### src/rtl/bus_arbiter_rr.sv
// Parametrised round-robin bus arbiter with active-low request/grant and bounded owner tenure.
// Optional feature: define BUS_ARB_LOCK_EN to add the lock_ port (locked owners are never preempted).
module bus_arbiter_rr #(
  parameter int NUM_MASTERS = 4,
  parameter int OWNER_W     = 2,
  parameter int MAX_TENURE  = 16
) (
  input  logic                   clk,
  input  logic                   reset,
  input  logic [NUM_MASTERS-1:0] req_,
  output logic [NUM_MASTERS-1:0] grnt_,
  output logic [OWNER_W-1:0]     owner,
  output logic                   preempt
`ifdef BUS_ARB_LOCK_EN
  ,
  input  logic [NUM_MASTERS-1:0] lock_
`endif
);

  localparam int TEN_W = $clog2(MAX_TENURE) + 1;
  localparam logic [TEN_W-1:0] TEN_SAT  = '1;
  localparam logic [TEN_W-1:0] TEN_LAST = TEN_W'((MAX_TENURE > 0) ? MAX_TENURE - 1 : 0);

  logic [NUM_MASTERS-1:0] lock_act;
`ifdef BUS_ARB_LOCK_EN
  assign lock_act = ~lock_;
`else
  assign lock_act = '0;
`endif

  logic [TEN_W-1:0]   tenure;
  logic               owner_valid;
  logic               owner_req;
  logic               owner_locked;
  logic               other_req;
  logic               found;
  logic [OWNER_W-1:0] next_owner;
  logic [OWNER_W-1:0] owner_d;
  logic [TEN_W-1:0]   tenure_d;
  logic               preempt_d;

  // Classify the current owner against the request and lock vectors.
  always_comb begin
    // NOTE: every combinational output gets a default first so no path can infer a latch.
    owner_valid  = 1'b0;
    owner_req    = 1'b0;
    owner_locked = 1'b0;
    other_req    = 1'b0;
    for (int i = 0; i < NUM_MASTERS; i++) begin
      if (owner == OWNER_W'(i)) begin
        owner_valid  = 1'b1;
        owner_req    = ~req_[i];
        owner_locked = ~req_[i] & lock_act[i];
      end else if (!req_[i]) begin
        other_req = 1'b1;
      end
    end
  end

  // First requester after the owner, wrapping modulo NUM_MASTERS; owner itself is excluded.
  always_comb begin
    int cand;
    cand       = 0;
    found      = 1'b0;
    next_owner = owner;
    for (int k = 1; k < NUM_MASTERS; k++) begin
      cand = int'(owner) + k;
      if (cand >= NUM_MASTERS) cand = cand - NUM_MASTERS;
      if (!found && cand < NUM_MASTERS && !req_[OWNER_W'(cand)]) begin
        found      = 1'b1;
        next_owner = OWNER_W'(cand);
      end
    end
  end

  always_comb begin
    owner_d   = owner;
    tenure_d  = '0;
    preempt_d = 1'b0;
    if (!owner_valid) begin
      owner_d = '0;
    end else if (owner_req && other_req && !owner_locked) begin
      if (MAX_TENURE > 0 && tenure == TEN_LAST) begin
        owner_d   = next_owner;
        preempt_d = 1'b1;
      end else if (tenure != TEN_SAT) begin
        tenure_d = tenure + 1'b1;
      end else begin
        tenure_d = tenure;
      end
    end else if (!owner_req && other_req && found) begin
      owner_d = next_owner;
    end
  end

  always_ff @(posedge clk) begin
    // NOTE: registered state uses non-blocking assignments so all flops update from pre-edge values.
    if (!reset) begin
      owner   <= '0;
      tenure  <= '0;
      preempt <= 1'b0;
    end else begin
      owner   <= owner_d;
      tenure  <= tenure_d;
      preempt <= preempt_d;
    end
  end

  // Grant is a pure decode of the registered owner: exactly one low bit, never a gap.
  always_comb begin
    grnt_ = '1;
    for (int i = 0; i < NUM_MASTERS; i++) begin
      grnt_[i] = (owner != OWNER_W'(i));
    end
  end

endmodule

### config.mk
export PLATFORM = ihp-sg13g2
export DESIGN_NAME = bus_arbiter_rr
export DESIGN_NICKNAME = d
export VERILOG_FILES = /design/src/rtl/bus_arbiter_rr.sv
export SDC_FILE = /design/constraint.sdc
export NUM_CORES = 1
export LEC_CHECK = 0
export BUFFER_PORTS_ARGS = -buffer_cell sg13g2_buf_2
export CAP_MARGIN = 20
export CORE_AREA = 24 24 87 90
export DETAILED_ROUTE_END_ITERATION = 12
export DIE_AREA = 0 0 111 114
export GPL_TIMING_DRIVEN = 0
export PLACE_DENSITY = 0.54
export REMOVE_ABC_BUFFERS = 1
export SLEW_MARGIN = 20
export SYNTH_ARGS = -nofsm -noshare
export SYNTH_HDL_FRONTEND = slang
export SYNTH_SLANG_ARGS = --single-unit
export TNS_END_PERCENT = 5
### constraint.sdc
create_clock -name clk -period 2.4 [get_ports clk]
set_input_delay 0.24 -clock clk [delete_from_list [all_inputs] [get_ports clk]]
set_output_delay 0.24 -clock clk [all_outputs]
set_load 0.02 [all_outputs]
==> results of run 1 <==
## path summary, 6_finish.rpt
path	cells after the start	end	slack, ps	start
worst max-delay path	7	tenure[3]	910	owner[1]
worst min register to register	1	tenure[0]	300	tenure[0]
worst min-delay path	1	tenure[0]	300	tenure[0]
worst max register to register	7	tenure[3]	910	owner[1]
## routing by layer
layer   part of all wire, %  routed length, µm  vias up  track usage [%]
Metal1                    -                  -      301                -
Metal2                   53               1110      231             6.29
Metal3                   46                964        4             3.78
Metal4                 0.48                 10        0                0
Metal5                    0                  0        -                0
## power groups by stage
stage	clock network, mW	logic, mW	registers [mW]
2_1_floorplan	0	0.0638	0.214
3_3_place_gp	0	0.0972	0.216
3_5_place_dp	0	0.115	0.203
4_1_cts	0.0544	0.115	0.201
5_1_grt	0.0611	0.126	0.202
6_report	0.0523	0.114	0.201
## critical path, cell delays in order, from the launching register on
cell	delay (ps)
sg13g2_dfrbpq_1	190
sg13g2_buf_1	180
sg13g2_buf_1	210
sg13g2_mux2_1	190
sg13g2_and4_1	100
sg13g2_nor3_2	120
sg13g2_nand3b_1	260
sg13g2_nor3_2	120
## synthesized netlist by cell type, drive strengths merged
library cell / n
dfrbpq: 8
nand3: 4
nand4: 1
and3: 1
mux2: 3
buf: 3
inv: 3
nand2: 8
a21oi: 3
a22oi: 1
and4: 4
mux4: 1
nor3: 2
a21o: 1
nand3b: 3
and2: 3
nor2b: 3
tiehi: 1
nor2: 6
o21ai: 9
nand2b: 3
or2: 2
## through the flow
| step | worst slack [ps] | cells | util, % |
|---|---|---|---|
| 2_1_floorplan | 1200 | 77 | - |
| 3_3_place_gp | 1080 | 89 | 31.4 |
| 3_5_place_dp | 905 | 93 | 32.2 |
| 4_1_cts | 894 | 96 | 32.9 |
| 5_1_grt | 744 | 96 | 32.9 |
| 6_report | 909 | 96 | 32.9 |
## area by class of cell
class	count	area, µm²	share of cell area [%]
multi-input cells	58	619	49.5
flip-flops and latches	8	392	31.3
repair buffers	16	138	11.0
tie cells	8	58.1	4.64
clock buffers	3	27.2	2.18
inverters	3	16.3	1.31
## state kept, by name, indices dropped and copies added (netlist names)
register / cells
owner: 2
tenure: 5
preempt: 1
## logic make-up (layout without fill, tap and decap cells)
family	Yosys count	in the layout	synth area share, %
multiplexers	4	4	8.50
flip-flops	8	8	36.0
other	1	8	0.667
AO/OA/AOI/OAI	14	14	12.2
AND/OR/NAND/NOR	40	40	36.2
buffers and inverters	6	22	6.50
## placed cells by master, fill, tap and decap left out, drive strengths merged
| cell | n |
|---|---|
| nand4 | 1 |
| nand3 | 4 |
| dfrbpq | 8 |
| nor2b | 3 |
| nor2 | 6 |
| buf | 19 |
| nor3 | 2 |
| mux2 | 3 |
| and4 | 4 |
| nand3b | 3 |
| a21o | 1 |
| and2 | 3 |
| or2 | 2 |
| a21oi | 3 |
| inv | 3 |
| tiehi | 8 |
| nand2 | 8 |
| and3 | 1 |
| nand2b | 3 |
| mux4 | 1 |
| a22oi | 1 |
| o21ai | 9 |
==> flow_results.xml, run 1 <==
<?xml version="1.0" encoding="UTF-8"?>
<metrics>
  <group name="pwr">
    <metric name="power.switching" unit="µW">95.7</metric>
    <metric name="clkPwrFrac" unit="%">14.2</metric>
    <metric name="irDropWorstVdd" unit="mV">1.30</metric>
    <metric name="power.total" unit="µW">367</metric>
    <metric name="cellPowerDensity" unit="mW/mm²">294</metric>
    <metric name="p_leak" unit="nW">161</metric>
    <metric name="power.share.combinational" unit="%">31.1</metric>
    <metric name="sw_frac_of_total" unit="%">26.1</metric>
    <metric name="internal-power" unit="µW">271</metric>
    <metric name="seq_power_share" unit="%">54.7</metric>
  </group>
  <group name="die">
    <metric name="die_area" unit="mm²">0.0127</metric>
    <metric name="tapcell.inserted" unit="">0</metric>
    <metric name="std_cell_rows" unit="">16</metric>
    <metric name="initial_core_util" unit="%">28.6</metric>
    <metric name="dieWidth" unit="µm">111</metric>
    <metric name="die_y" unit="µm">114</metric>
    <metric name="number_of_top_level_design_ports" unit="">13</metric>
    <metric name="coreArea" unit="mm²">0.00380</metric>
  </group>
  <group name="timing">
    <metric name="pins_over_their_fanout_limit" unit="">0</metric>
    <metric name="whs" unit="ps">300</metric>
    <metric name="final-hold-violation-count" unit="">0</metric>
    <metric name="finalSetupViolations" unit="">0</metric>
    <metric name="rsz0062_at_grt" unit="">false</metric>
    <metric name="worst_clock_skew" unit="ps">2.11</metric>
    <metric name="setup_tns" unit="ps">0</metric>
    <metric name="timing.final.max_slew_violations" unit="">0</metric>
    <metric name="fmax" unit="MHz">671</metric>
    <metric name="worst-slew-pin-transition" unit="ps">251</metric>
    <metric name="final.period_utilization" unit="%">62.1</metric>
    <metric name="min_period" unit="ps">1490</metric>
    <metric name="max-slew-margin-rel" unit="%">90.0</metric>
  </group>
  <group name="flow_run">
    <metric name="drv.max_cap_violation_count" unit="">0</metric>
  </group>
  <group name="layout">
    <metric name="nNetsFinal" unit="">104</metric>
    <metric name="areaGrowthSynthToFinish" unit="%">14.8</metric>
    <metric name="drive_gt1_share" unit="%">19.8</metric>
    <metric name="antenna-diode-count" unit="">0</metric>
    <metric name="fin_area" unit="mm²">0.00125</metric>
    <metric name="nFillCells" unit="">268</metric>
  </group>
  <group name="logic_synthesis">
    <metric name="synth.cell_area" unit="mm²">0.00109</metric>
    <metric name="synth.ff_latch_count" unit="">8</metric>
    <metric name="synthesis.area_per_instance" unit="µm²">14.9</metric>
    <metric name="yosysSeqAreaShare" unit="%">36.0</metric>
    <metric name="synth_cell_type_count" unit="">24</metric>
    <metric name="top_area_cells_in_the_synthesized_netlist" unit="">sg13g2_dfrbpq_1 36%, sg13g2_o21ai_1 7.5%, sg13g2_nand2_1 5.3%</metric>
    <metric name="yosysWarningCount" unit="">1</metric>
    <metric name="synthDominantCellAreaShare" unit="%">36.0</metric>
    <metric name="cell_type_with_the_largest_total_area_after_synthesis" unit="">sg13g2_dfrbpq_1</metric>
    <metric name="netlist_instances" unit="">73</metric>
  </group>
  <group name="global_route">
    <metric name="grt_max_degree" unit="">9</metric>
    <metric name="grt_pass1_wl" unit="µm">3320</metric>
    <metric name="initial_antenna_violation_count" unit="">0</metric>
    <metric name="gr-usage-all-layers" unit="%">2.43</metric>
    <metric name="vias_in_the_first_global_route" unit="">533</metric>
    <metric name="overflow_left_after_global_routing" unit="">0</metric>
  </group>
  <group name="drt">
    <metric name="route.detailed.vias_per_inst" unit="">5.58</metric>
    <metric name="routed_wirelength" unit="µm">2080</metric>
    <metric name="drt_drc_violations_left" unit="">0</metric>
    <metric name="post_drt_wl_per_cell" unit="µm">21.7</metric>
    <metric name="ant_nets" unit="">0</metric>
    <metric name="detail_route.first_pass.iterations" unit="">4</metric>
    <metric name="vias" unit="">536</metric>
    <metric name="drt_first_iter_violations" unit="">9</metric>
  </group>
  <group name="clock_network">
    <metric name="post-cts-setup-buffer-count" unit="">0</metric>
    <metric name="cts_htree_levels" unit="">1</metric>
    <metric name="clock_sink_count" unit="">8</metric>
    <metric name="tritoncts" unit="">built</metric>
    <metric name="cts_resized" unit="">0</metric>
    <metric name="clk_pin_slew" unit="ps">50</metric>
    <metric name="ctsRootBufferMaster" unit="">sg13g2_buf_2</metric>
    <metric name="cts_hold_repair.buffers" unit="">0</metric>
    <metric name="clk_latency" unit="ps">150</metric>
    <metric name="clock_path_buffers" unit="">2</metric>
    <metric name="cts_buffers" unit="">3</metric>
  </group>
  <group name="place">
    <metric name="post_dp_cell_area" unit="mm²">0.00122</metric>
    <metric name="detailed_place_hpwl" unit="µm">1640</metric>
    <metric name="routabilityCongestion" unit="">0.517</metric>
    <metric name="place.port_buffers" unit="">12</metric>
  </group>
  <group name="worst_setup_path">
    <metric name="worstPathArrival" unit="ps">1510</metric>
    <metric name="cp_data_required_time" unit="ps">2420</metric>
    <metric name="worstSetupStartpointType" unit="">flip-flop</metric>
    <metric name="end_kind" unit="">flip-flop</metric>
    <metric name="critical_path.max_fanout" unit="">8</metric>
    <metric name="crit_type" unit="">flip-flop to flip-flop</metric>
  </group>
  <group name="outcome">
    <metric name="run_status" unit="">completed</metric>
  </group>
  <group name="min_path">
    <metric name="hold_class" unit="">flip-flop to flip-flop</metric>
  </group>
</metrics>
Power figures use the tool's default switching activity.
==> run 2, diff against run 1 <==
--- a/config.mk
+++ b/config.mk
@@ -5,13 +5,14 @@
 export SDC_FILE = /design/constraint.sdc
 export NUM_CORES = 1
 export LEC_CHECK = 0
+export ABC_AREA = 1
 export BUFFER_PORTS_ARGS = -buffer_cell sg13g2_buf_2
 export CAP_MARGIN = 20
 export CORE_AREA = 24 24 87 90
 export DETAILED_ROUTE_END_ITERATION = 12
 export DIE_AREA = 0 0 111 114
 export GPL_TIMING_DRIVEN = 0
-export PLACE_DENSITY = 0.54
+export PLACE_DENSITY = 0.56
 export REMOVE_ABC_BUFFERS = 1
 export SLEW_MARGIN = 20
 export SYNTH_ARGS = -nofsm -noshare
==> constraint.sdc (replaced) <==
create_clock -name clk -period 1.5 [get_ports clk]
set_input_delay 0.15 -clock clk [delete_from_list [all_inputs] [get_ports clk]]
set_output_delay 0.15 -clock clk [all_outputs]
set_load 0.02 [all_outputs]
==> flow_results.xml, run 2 <==
<?xml version="1.0" encoding="UTF-8"?>
<metrics>
  <group name="outcome">
    <metric name="run_status" unit="">completed</metric>
  </group>
  <group name="pwr">
    <metric name="sw_frac_of_total" unit="%">39.2</metric>
    <metric name="clkPwrFrac" unit="%">8.5</metric>
    <metric name="power.share.combinational" unit="%">54.1</metric>
    <metric name="cellPowerDensity" unit="mW/mm²">718</metric>
    <metric name="seq_power_share" unit="%">37.4</metric>
    <metric name="internal-power" unit="µW">568</metric>
    <metric name="irDropWorstVdd" unit="mV">2.91</metric>
    <metric name="p_leak" unit="nW">159</metric>
    <metric name="power.switching" unit="µW">367</metric>
  </group>
  <group name="clock_network">
    <metric name="clock_sink_count" unit="">8</metric>
    <metric name="clk_latency" unit="ps">150</metric>
    <metric name="cts_resized" unit="">0</metric>
    <metric name="cts_htree_levels" unit="">1</metric>
    <metric name="clk_pin_slew" unit="ps">40</metric>
    <metric name="cts_buffers" unit="">3</metric>
    <metric name="ctsRootBufferMaster" unit="">sg13g2_buf_2</metric>
    <metric name="clock_path_buffers" unit="">2</metric>
    <metric name="tritoncts" unit="">built</metric>
    <metric name="cts_hold_repair.buffers" unit="">0</metric>
    <metric name="post-cts-setup-buffer-count" unit="">0</metric>
  </group>
  <group name="die">
    <metric name="number_of_top_level_design_ports" unit="">13</metric>
    <metric name="tapcell.inserted" unit="">0</metric>
    <metric name="dieWidth" unit="µm">111</metric>
    <metric name="coreArea" unit="mm²">0.00380</metric>
    <metric name="die_y" unit="µm">114</metric>
    <metric name="initial_core_util" unit="%">29.8</metric>
    <metric name="die_area" unit="mm²">0.0127</metric>
    <metric name="std_cell_rows" unit="">16</metric>
  </group>
  <group name="drt">
    <metric name="routed_wirelength" unit="µm">1830</metric>
    <metric name="detail_route.first_pass.iterations" unit="">4</metric>
    <metric name="post_drt_wl_per_cell" unit="µm">15.6</metric>
    <metric name="vias" unit="">550</metric>
    <metric name="drt_drc_violations_left" unit="">0</metric>
    <metric name="drt_first_iter_violations" unit="">22</metric>
    <metric name="route.detailed.vias_per_inst" unit="">4.70</metric>
    <metric name="ant_nets" unit="">0</metric>
  </group>
  <group name="timing">
    <metric name="min_period" unit="ps">1270</metric>
    <metric name="final-hold-violation-count" unit="">0</metric>
    <metric name="max-slew-margin-rel" unit="%">92.1</metric>
    <metric name="rsz0062_at_grt" unit="">false</metric>
    <metric name="setup_tns" unit="ps">0</metric>
    <metric name="timing.final.max_slew_violations" unit="">0</metric>
    <metric name="final.period_utilization" unit="%">84.8</metric>
    <metric name="worst-slew-pin-transition" unit="ps">199</metric>
    <metric name="finalSetupViolations" unit="">0</metric>
    <metric name="worst_clock_skew" unit="ps">3.46</metric>
    <metric name="fmax" unit="MHz">786</metric>
    <metric name="pins_over_their_fanout_limit" unit="">0</metric>
  </group>
  <group name="logic_synthesis">
    <metric name="netlist_top_cells_count" unit="">28 x sg13g2_nand2_1, 10 x sg13g2_nand3_1, 9 x sg13g2_inv_1</metric>
    <metric name="synth.cell_area" unit="mm²">0.00113</metric>
    <metric name="synth.ff_latch_count" unit="">8</metric>
    <metric name="yosysSeqAreaShare" unit="%">34.6</metric>
    <metric name="ys_dominant_reg_cell" unit="">sg13g2_dfrbpq_1</metric>
    <metric name="cell_type_with_the_largest_total_area_after_synthesis" unit="">sg13g2_dfrbpq_1</metric>
    <metric name="synth_cell_type_count" unit="">21</metric>
    <metric name="synthesis.area_per_instance" unit="µm²">12.2</metric>
    <metric name="most_common_cell_in_the_synthesized_netlist" unit="">sg13g2_nand2_1</metric>
    <metric name="netlist_instances" unit="">93</metric>
    <metric name="top_area_cells_in_the_synthesized_netlist" unit="">sg13g2_dfrbpq_1 35%, sg13g2_nand2_1 18%, sg13g2_nand3_1 8.0%</metric>
    <metric name="yosysWarningCount" unit="">1</metric>
    <metric name="synthDominantCellAreaShare" unit="%">34.6</metric>
  </group>
  <group name="worst_setup_path">
    <metric name="worst_path_largest_cell_delay" unit="ps">190</metric>
    <metric name="crit_path_top_delay_cell" unit="">sg13g2_dfrbpq_1</metric>
    <metric name="crit_path_frequent_cell" unit="">sg13g2_nand2_1</metric>
    <metric name="end_kind" unit="">flip-flop</metric>
    <metric name="cp_data_required_time" unit="ps">1530</metric>
    <metric name="worstPathArrival" unit="ps">1300</metric>
    <metric name="worstSetupStartpointType" unit="">flip-flop</metric>
    <metric name="crit_type" unit="">flip-flop to flip-flop</metric>
    <metric name="crit_chain" unit="">buf_1 -&gt; inv_2 -&gt; buf_1 -&gt; nand2_1 -&gt; nand2_2 -&gt; nand2_1 -&gt; nand2_2 -&gt; o21ai_1 -&gt; nand2_1 -&gt; nand2_1 -&gt; nor2b_2</metric>
    <metric name="critical_path.max_fanout" unit="">8</metric>
  </group>
  <group name="layout">
    <metric name="final_common_cell" unit="">sg13g2_nand2_1</metric>
    <metric name="regArea" unit="µm²">392</metric>
    <metric name="areaGrowthSynthToFinish" unit="%">14.9</metric>
    <metric name="fin_area" unit="mm²">0.00130</metric>
    <metric name="largest_reg_flops" unit="">5</metric>
    <metric name="multi_input_area" unit="µm²">619</metric>
    <metric name="antenna-diode-count" unit="">0</metric>
    <metric name="nFillCells" unit="">265</metric>
    <metric name="most_used_cells_in_the_layout_excluding_fill_and_tap_cells" unit="">28 x sg13g2_nand2_1, 15 x sg13g2_buf_2, 10 x sg13g2_nand3_1</metric>
    <metric name="largest-register" unit="">tenure</metric>
    <metric name="nNetsFinal" unit="">125</metric>
    <metric name="drive_gt1_share" unit="%">22.2</metric>
    <metric name="largest_registers" unit="">tenure (5), owner (2), preempt (1)</metric>
  </group>
  <group name="place">
    <metric name="detailed_place_hpwl" unit="µm">1600</metric>
    <metric name="routabilityCongestion" unit="">0.470</metric>
    <metric name="place.port_buffers" unit="">12</metric>
    <metric name="post_dp_cell_area" unit="mm²">0.00127</metric>
  </group>
  <group name="global_route">
    <metric name="overflow_left_after_global_routing" unit="">0</metric>
    <metric name="grt_max_degree" unit="">9</metric>
    <metric name="gr-usage-all-layers" unit="%">2.26</metric>
    <metric name="initial_antenna_violation_count" unit="">0</metric>
    <metric name="vias_in_the_first_global_route" unit="">556</metric>
    <metric name="grt_pass1_wl" unit="µm">3160</metric>
  </group>
  <group name="flow_run">
    <metric name="drv.max_cap_violation_count" unit="">0</metric>
  </group>
  <group name="min_path">
    <metric name="hold_class" unit="">input pin to flip-flop</metric>
  </group>
</metrics>
[run 2: final cells by class]
type	count	share of cell area (%)
Clock buffer	3	2.09
Inverter	11	5.16
Multi-Input combinational cell	71	47.6
Sequential cell	8	30.1
Tie cell	8	4.46
Timing Repair Buffer	16	10.6
[run 2: power by group through the flow]
stage          clock [mW]  sequential [mW]  combinational [mW]
2_1_floorplan           0            0.384               0.352
3_3_place_gp            0            0.384               0.462
3_5_place_dp            0            0.354               0.508
4_1_cts            0.0842            0.350               0.509
5_1_grt            0.0972            0.352               0.572
6_report           0.0799            0.349               0.506
[run 2: worst paths after layout]
path                                 from        end  slack (ps)  cells past startpoint
worst min register to register  tenure[4]  tenure[4]         290                      2
worst max-delay path             owner[0]   owner[0]         230                     11
worst min-delay path                reset   owner[1]         180                      3
worst max register to register   owner[0]   owner[0]         230                     11
[run 2: layer usage]
layer | up-vias | share of wire (%) | track usage (%) | wire (µm)
Metal5 | - | 0 | 0 | 0
Metal4 | 0 | 0.22 | 0 | 4
Metal3 | 2 | 34 | 2.81 | 629
Metal2 | 207 | 65 | 6.79 | 1190
Metal1 | 341 | - | - | -
[run 2: through the flow]
step | std cells | power (mW) | hold WS, ps | utilization, % | setup slack (ps)
after floorplan | 98 | 0.736 | 242 | - | 266
after global placement | 110 | 0.846 | 281 | 32.7 | 238
after detailed placement | 114 | 0.862 | 280 | 33.5 | 243
after CTS | 117 | 0.943 | 182 | 34.2 | 224
after global routing | 117 | 1.02 | 173 | 34.2 | 74.9
final | 117 | 0.935 | 183 | 34.2 | 228
[run 2: cells by family after synthesis]
family          count (synthesis)  share of synthesized area (%)
compound gates                 10                           8.49
xor+xnor                        2                           2.56
buf+inv                        13                           10.1
flops                           8                           34.6
other cells                     1                          0.641
simple gates                   59                           43.6
[run 2: worst max-delay path, delay by kind of cell (launching register included)]
| kind | cells | cell delay, ps |
|---|---|---|
| AOI/OAI and AO/OA | 1 | 140 |
| buffers and inverters | 3 | 300 |
| DFF | 1 | 190 |
| and+or+nand+nor | 7 | 530 |
==> run 3, diff against run 2 <==
--- a/config.mk
+++ b/config.mk
@@ -5,14 +5,14 @@
 export SDC_FILE = /design/constraint.sdc
 export NUM_CORES = 1
 export LEC_CHECK = 0
-export ABC_AREA = 1
+export ABC_AREA = 0
 export BUFFER_PORTS_ARGS = -buffer_cell sg13g2_buf_2
 export CAP_MARGIN = 20
 export CORE_AREA = 24 24 87 90
 export DETAILED_ROUTE_END_ITERATION = 12
 export DIE_AREA = 0 0 111 114
 export GPL_TIMING_DRIVEN = 0
-export PLACE_DENSITY = 0.56
+export PLACE_DENSITY = 0.54
 export REMOVE_ABC_BUFFERS = 1
 export SLEW_MARGIN = 20
 export SYNTH_ARGS = -nofsm -noshare
==> constraint.sdc (replaced) <==
create_clock -name clk -period 1.25 [get_ports clk]
set_input_delay 0.125 -clock clk [delete_from_list [all_inputs] [get_ports clk]]
set_output_delay 0.125 -clock clk [all_outputs]
set_load 0.02 [all_outputs]
==> flow_results.xml, run 3 (synthesis results as in run 1) <==
<?xml version="1.0" encoding="UTF-8"?>
<metrics>
  <group name="global_route">
    <metric name="grt_pass1_wl" unit="µm">3360</metric>
    <metric name="overflow_left_after_global_routing" unit="">0</metric>
    <metric name="grt_max_degree" unit="">9</metric>
    <metric name="gr-usage-all-layers" unit="%">2.47</metric>
    <metric name="initial_antenna_violation_count" unit="">0</metric>
    <metric name="vias_in_the_first_global_route" unit="">538</metric>
  </group>
  <group name="worst_setup_path">
    <metric name="timing.rr.start" unit="">owner[1]</metric>
    <metric name="crit-reg2reg-capture" unit="">tenure[3]</metric>
    <metric name="end_kind" unit="">flip-flop</metric>
    <metric name="rr_worst_depth" unit="">8</metric>
    <metric name="worstSetupStartpointType" unit="">flip-flop</metric>
    <metric name="setup.reg_to_reg.worst_slack" unit="ps">90</metric>
    <metric name="crit_type" unit="">flip-flop to flip-flop</metric>
    <metric name="worstSetupStartpoint" unit="">owner[1]</metric>
    <metric name="worstPathArrival" unit="ps">1180</metric>
    <metric name="cp_data_required_time" unit="ps">1280</metric>
    <metric name="critical_path.max_fanout" unit="">8</metric>
    <metric name="endpoint" unit="">tenure[3]</metric>
  </group>
  <group name="layout">
    <metric name="nNetsFinal" unit="">106</metric>
    <metric name="largest_reg_flops" unit="">5</metric>
    <metric name="drive_gt1_share" unit="%">23.5</metric>
    <metric name="areaGrowthSynthToFinish" unit="%">19.2</metric>
    <metric name="final_common_cell" unit="">sg13g2_buf_2</metric>
    <metric name="antenna-diode-count" unit="">0</metric>
    <metric name="largest_registers" unit="">tenure (5), owner (2), preempt (1)</metric>
    <metric name="final_core_util" unit="%">34.1</metric>
    <metric name="largest-register" unit="">tenure</metric>
    <metric name="most_used_cells_in_the_layout_excluding_fill_and_tap_cells" unit="">16 x sg13g2_buf_2, 9 x sg13g2_o21ai_1, 8 x sg13g2_nand2_1, 8 x sg13g2_dfrbpq_1, 8 x sg13g2_tiehi</metric>
  </group>
  <group name="die">
    <metric name="die_area" unit="mm²">0.0127</metric>
    <metric name="coreArea" unit="mm²">0.00380</metric>
    <metric name="die_y" unit="µm">114</metric>
    <metric name="initial_core_util" unit="%">28.6</metric>
    <metric name="dieWidth" unit="µm">111</metric>
    <metric name="number_of_top_level_design_ports" unit="">13</metric>
    <metric name="tapcell.inserted" unit="">0</metric>
    <metric name="std_cell_rows" unit="">16</metric>
  </group>
  <group name="outcome">
    <metric name="run_status" unit="">completed</metric>
  </group>
  <group name="clock_network">
    <metric name="clk_latency" unit="ps">150</metric>
    <metric name="tritoncts" unit="">built</metric>
    <metric name="ctsRootBufferMaster" unit="">sg13g2_buf_2</metric>
    <metric name="clock_path_buffers" unit="">2</metric>
    <metric name="cts_buffers" unit="">3</metric>
    <metric name="clock_sink_count" unit="">8</metric>
    <metric name="cts_htree_levels" unit="">1</metric>
    <metric name="clk_pin_slew" unit="ps">40</metric>
  </group>
  <group name="place">
    <metric name="place_ws" unit="ps">-245</metric>
    <metric name="detailed_place_hpwl" unit="µm">1640</metric>
    <metric name="place.port_buffers" unit="">12</metric>
    <metric name="routabilityCongestion" unit="">0.517</metric>
  </group>
  <group name="drt">
    <metric name="post_drt_wl_per_cell" unit="µm">21.7</metric>
    <metric name="drt_first_iter_violations" unit="">8</metric>
    <metric name="routed_wirelength" unit="µm">2130</metric>
    <metric name="vias" unit="">551</metric>
    <metric name="drt_drc_violations_left" unit="">0</metric>
    <metric name="ant_nets" unit="">0</metric>
    <metric name="route.detailed.vias_per_inst" unit="">5.62</metric>
    <metric name="detail_route.first_pass.iterations" unit="">2</metric>
  </group>
  <group name="timing">
    <metric name="final.setup.worst_slack" unit="ps">92.3</metric>
    <metric name="final-hold-violation-count" unit="">0</metric>
    <metric name="worst_clock_skew" unit="ps">1.65</metric>
    <metric name="finalSetupViolations" unit="">0</metric>
    <metric name="fmax" unit="MHz">864</metric>
    <metric name="rsz0062_at_grt" unit="">false</metric>
    <metric name="min_period" unit="ps">1160</metric>
    <metric name="worst-slew-pin-transition" unit="ps">154</metric>
    <metric name="pins_over_their_fanout_limit" unit="">0</metric>
    <metric name="setup_tns" unit="ps">0</metric>
    <metric name="final.period_utilization" unit="%">92.6</metric>
    <metric name="timing.final.max_slew_violations" unit="">0</metric>
    <metric name="max-slew-margin-rel" unit="%">93.9</metric>
  </group>
  <group name="flow_run">
    <metric name="drv.max_cap_violation_count" unit="">0</metric>
  </group>
  <group name="pwr">
    <metric name="p_leak" unit="nW">159</metric>
    <metric name="irDropWorstVdd" unit="mV">2.56</metric>
    <metric name="cellPowerDensity" unit="mW/mm²">561</metric>
    <metric name="power.total" unit="µW">727</metric>
  </group>
  <group name="min_path">
    <metric name="hold_class" unit="">input pin to flip-flop</metric>
    <metric name="hold_path_startpoint" unit="">reset</metric>
  </group>
</metrics>
-- run 3: changes by cell type in the layout (fill, tap and decap cells not counted), moves of 3 or more --
cell / before / now
sg13g2_nand2_1: 28 / 8
sg13g2_inv_1: 9 / 3
sg13g2_nand3_1: 10 / 4
sg13g2_nand2_2: 5 / 0
sg13g2_and2_1: 0 / 3
sg13g2_mux2_1: 0 / 3
sg13g2_o21ai_1: 6 / 9
-- run 3: final cells by class --
class | instances | area [µm²]
clock buffers | 3 | 27.2
fillers | 267 | 2510
inverters | 3 | 16.3
multi-input cells | 58 | 619
flip-flops and latches | 8 | 392
tie cells | 8 | 58.1
repair buffers | 18 | 185
-- run 3: metal layers --
layer   track usage [%]  wire length, µm  up-vias
Metal4                0               12        0
Metal3             3.75              958        7
Metal5                0                0        -
Metal2             6.48             1160      238
Metal1                -                -      306
-- run 3: where the power goes --
group | internal [mW] | switching [mW]
clock | 0.0474 | 0.0517
sequential | 0.375 | 0.0114
combinational | 0.119 | 0.123
-- run 3: what timing repair did --
| action | 4_1_cts | 5_1_grt |
|---|---|---|
| gates resized for setup | 5 | 1 |
| pin swaps | 1 | 1 |
| hold buffers | 0 | 0 |
| setup endpoints to repair | 7 | 6 |
| setup buffers | 1 | 1 |
-- run 3: worst max-delay path: stages (launching register included) --
cell	delay, ps
sg13g2_dfrbpq_1	210
sg13g2_buf_8	100
sg13g2_buf_4	110
sg13g2_mux2_1	160
sg13g2_and4_1	100
sg13g2_nor3_2	80
sg13g2_nand3b_1	100
sg13g2_buf_4	100
sg13g2_nor3_2	80
-- run 3: worst min-delay path by stage --
stage / endpoint / cells after the start
after floorplan: owner[1] / 2
after global placement: tenure[0] / 1
after detailed placement: tenure[0] / 1
after CTS: owner[1] / 3
after global routing: owner[1] / 3
final: owner[1] / 3
-- run 3: metrics by stage --
step | std cells | hold slack, ps | cell area, µm²
CTS | 97 | 186 | 1280
finish | 98 | 190 | 1300
global route | 98 | 181 | 1300
detailed placement | 93 | 289 | 1220
global placement | 89 | 287 | 1190
floorplan | 77 | 233 | 1090
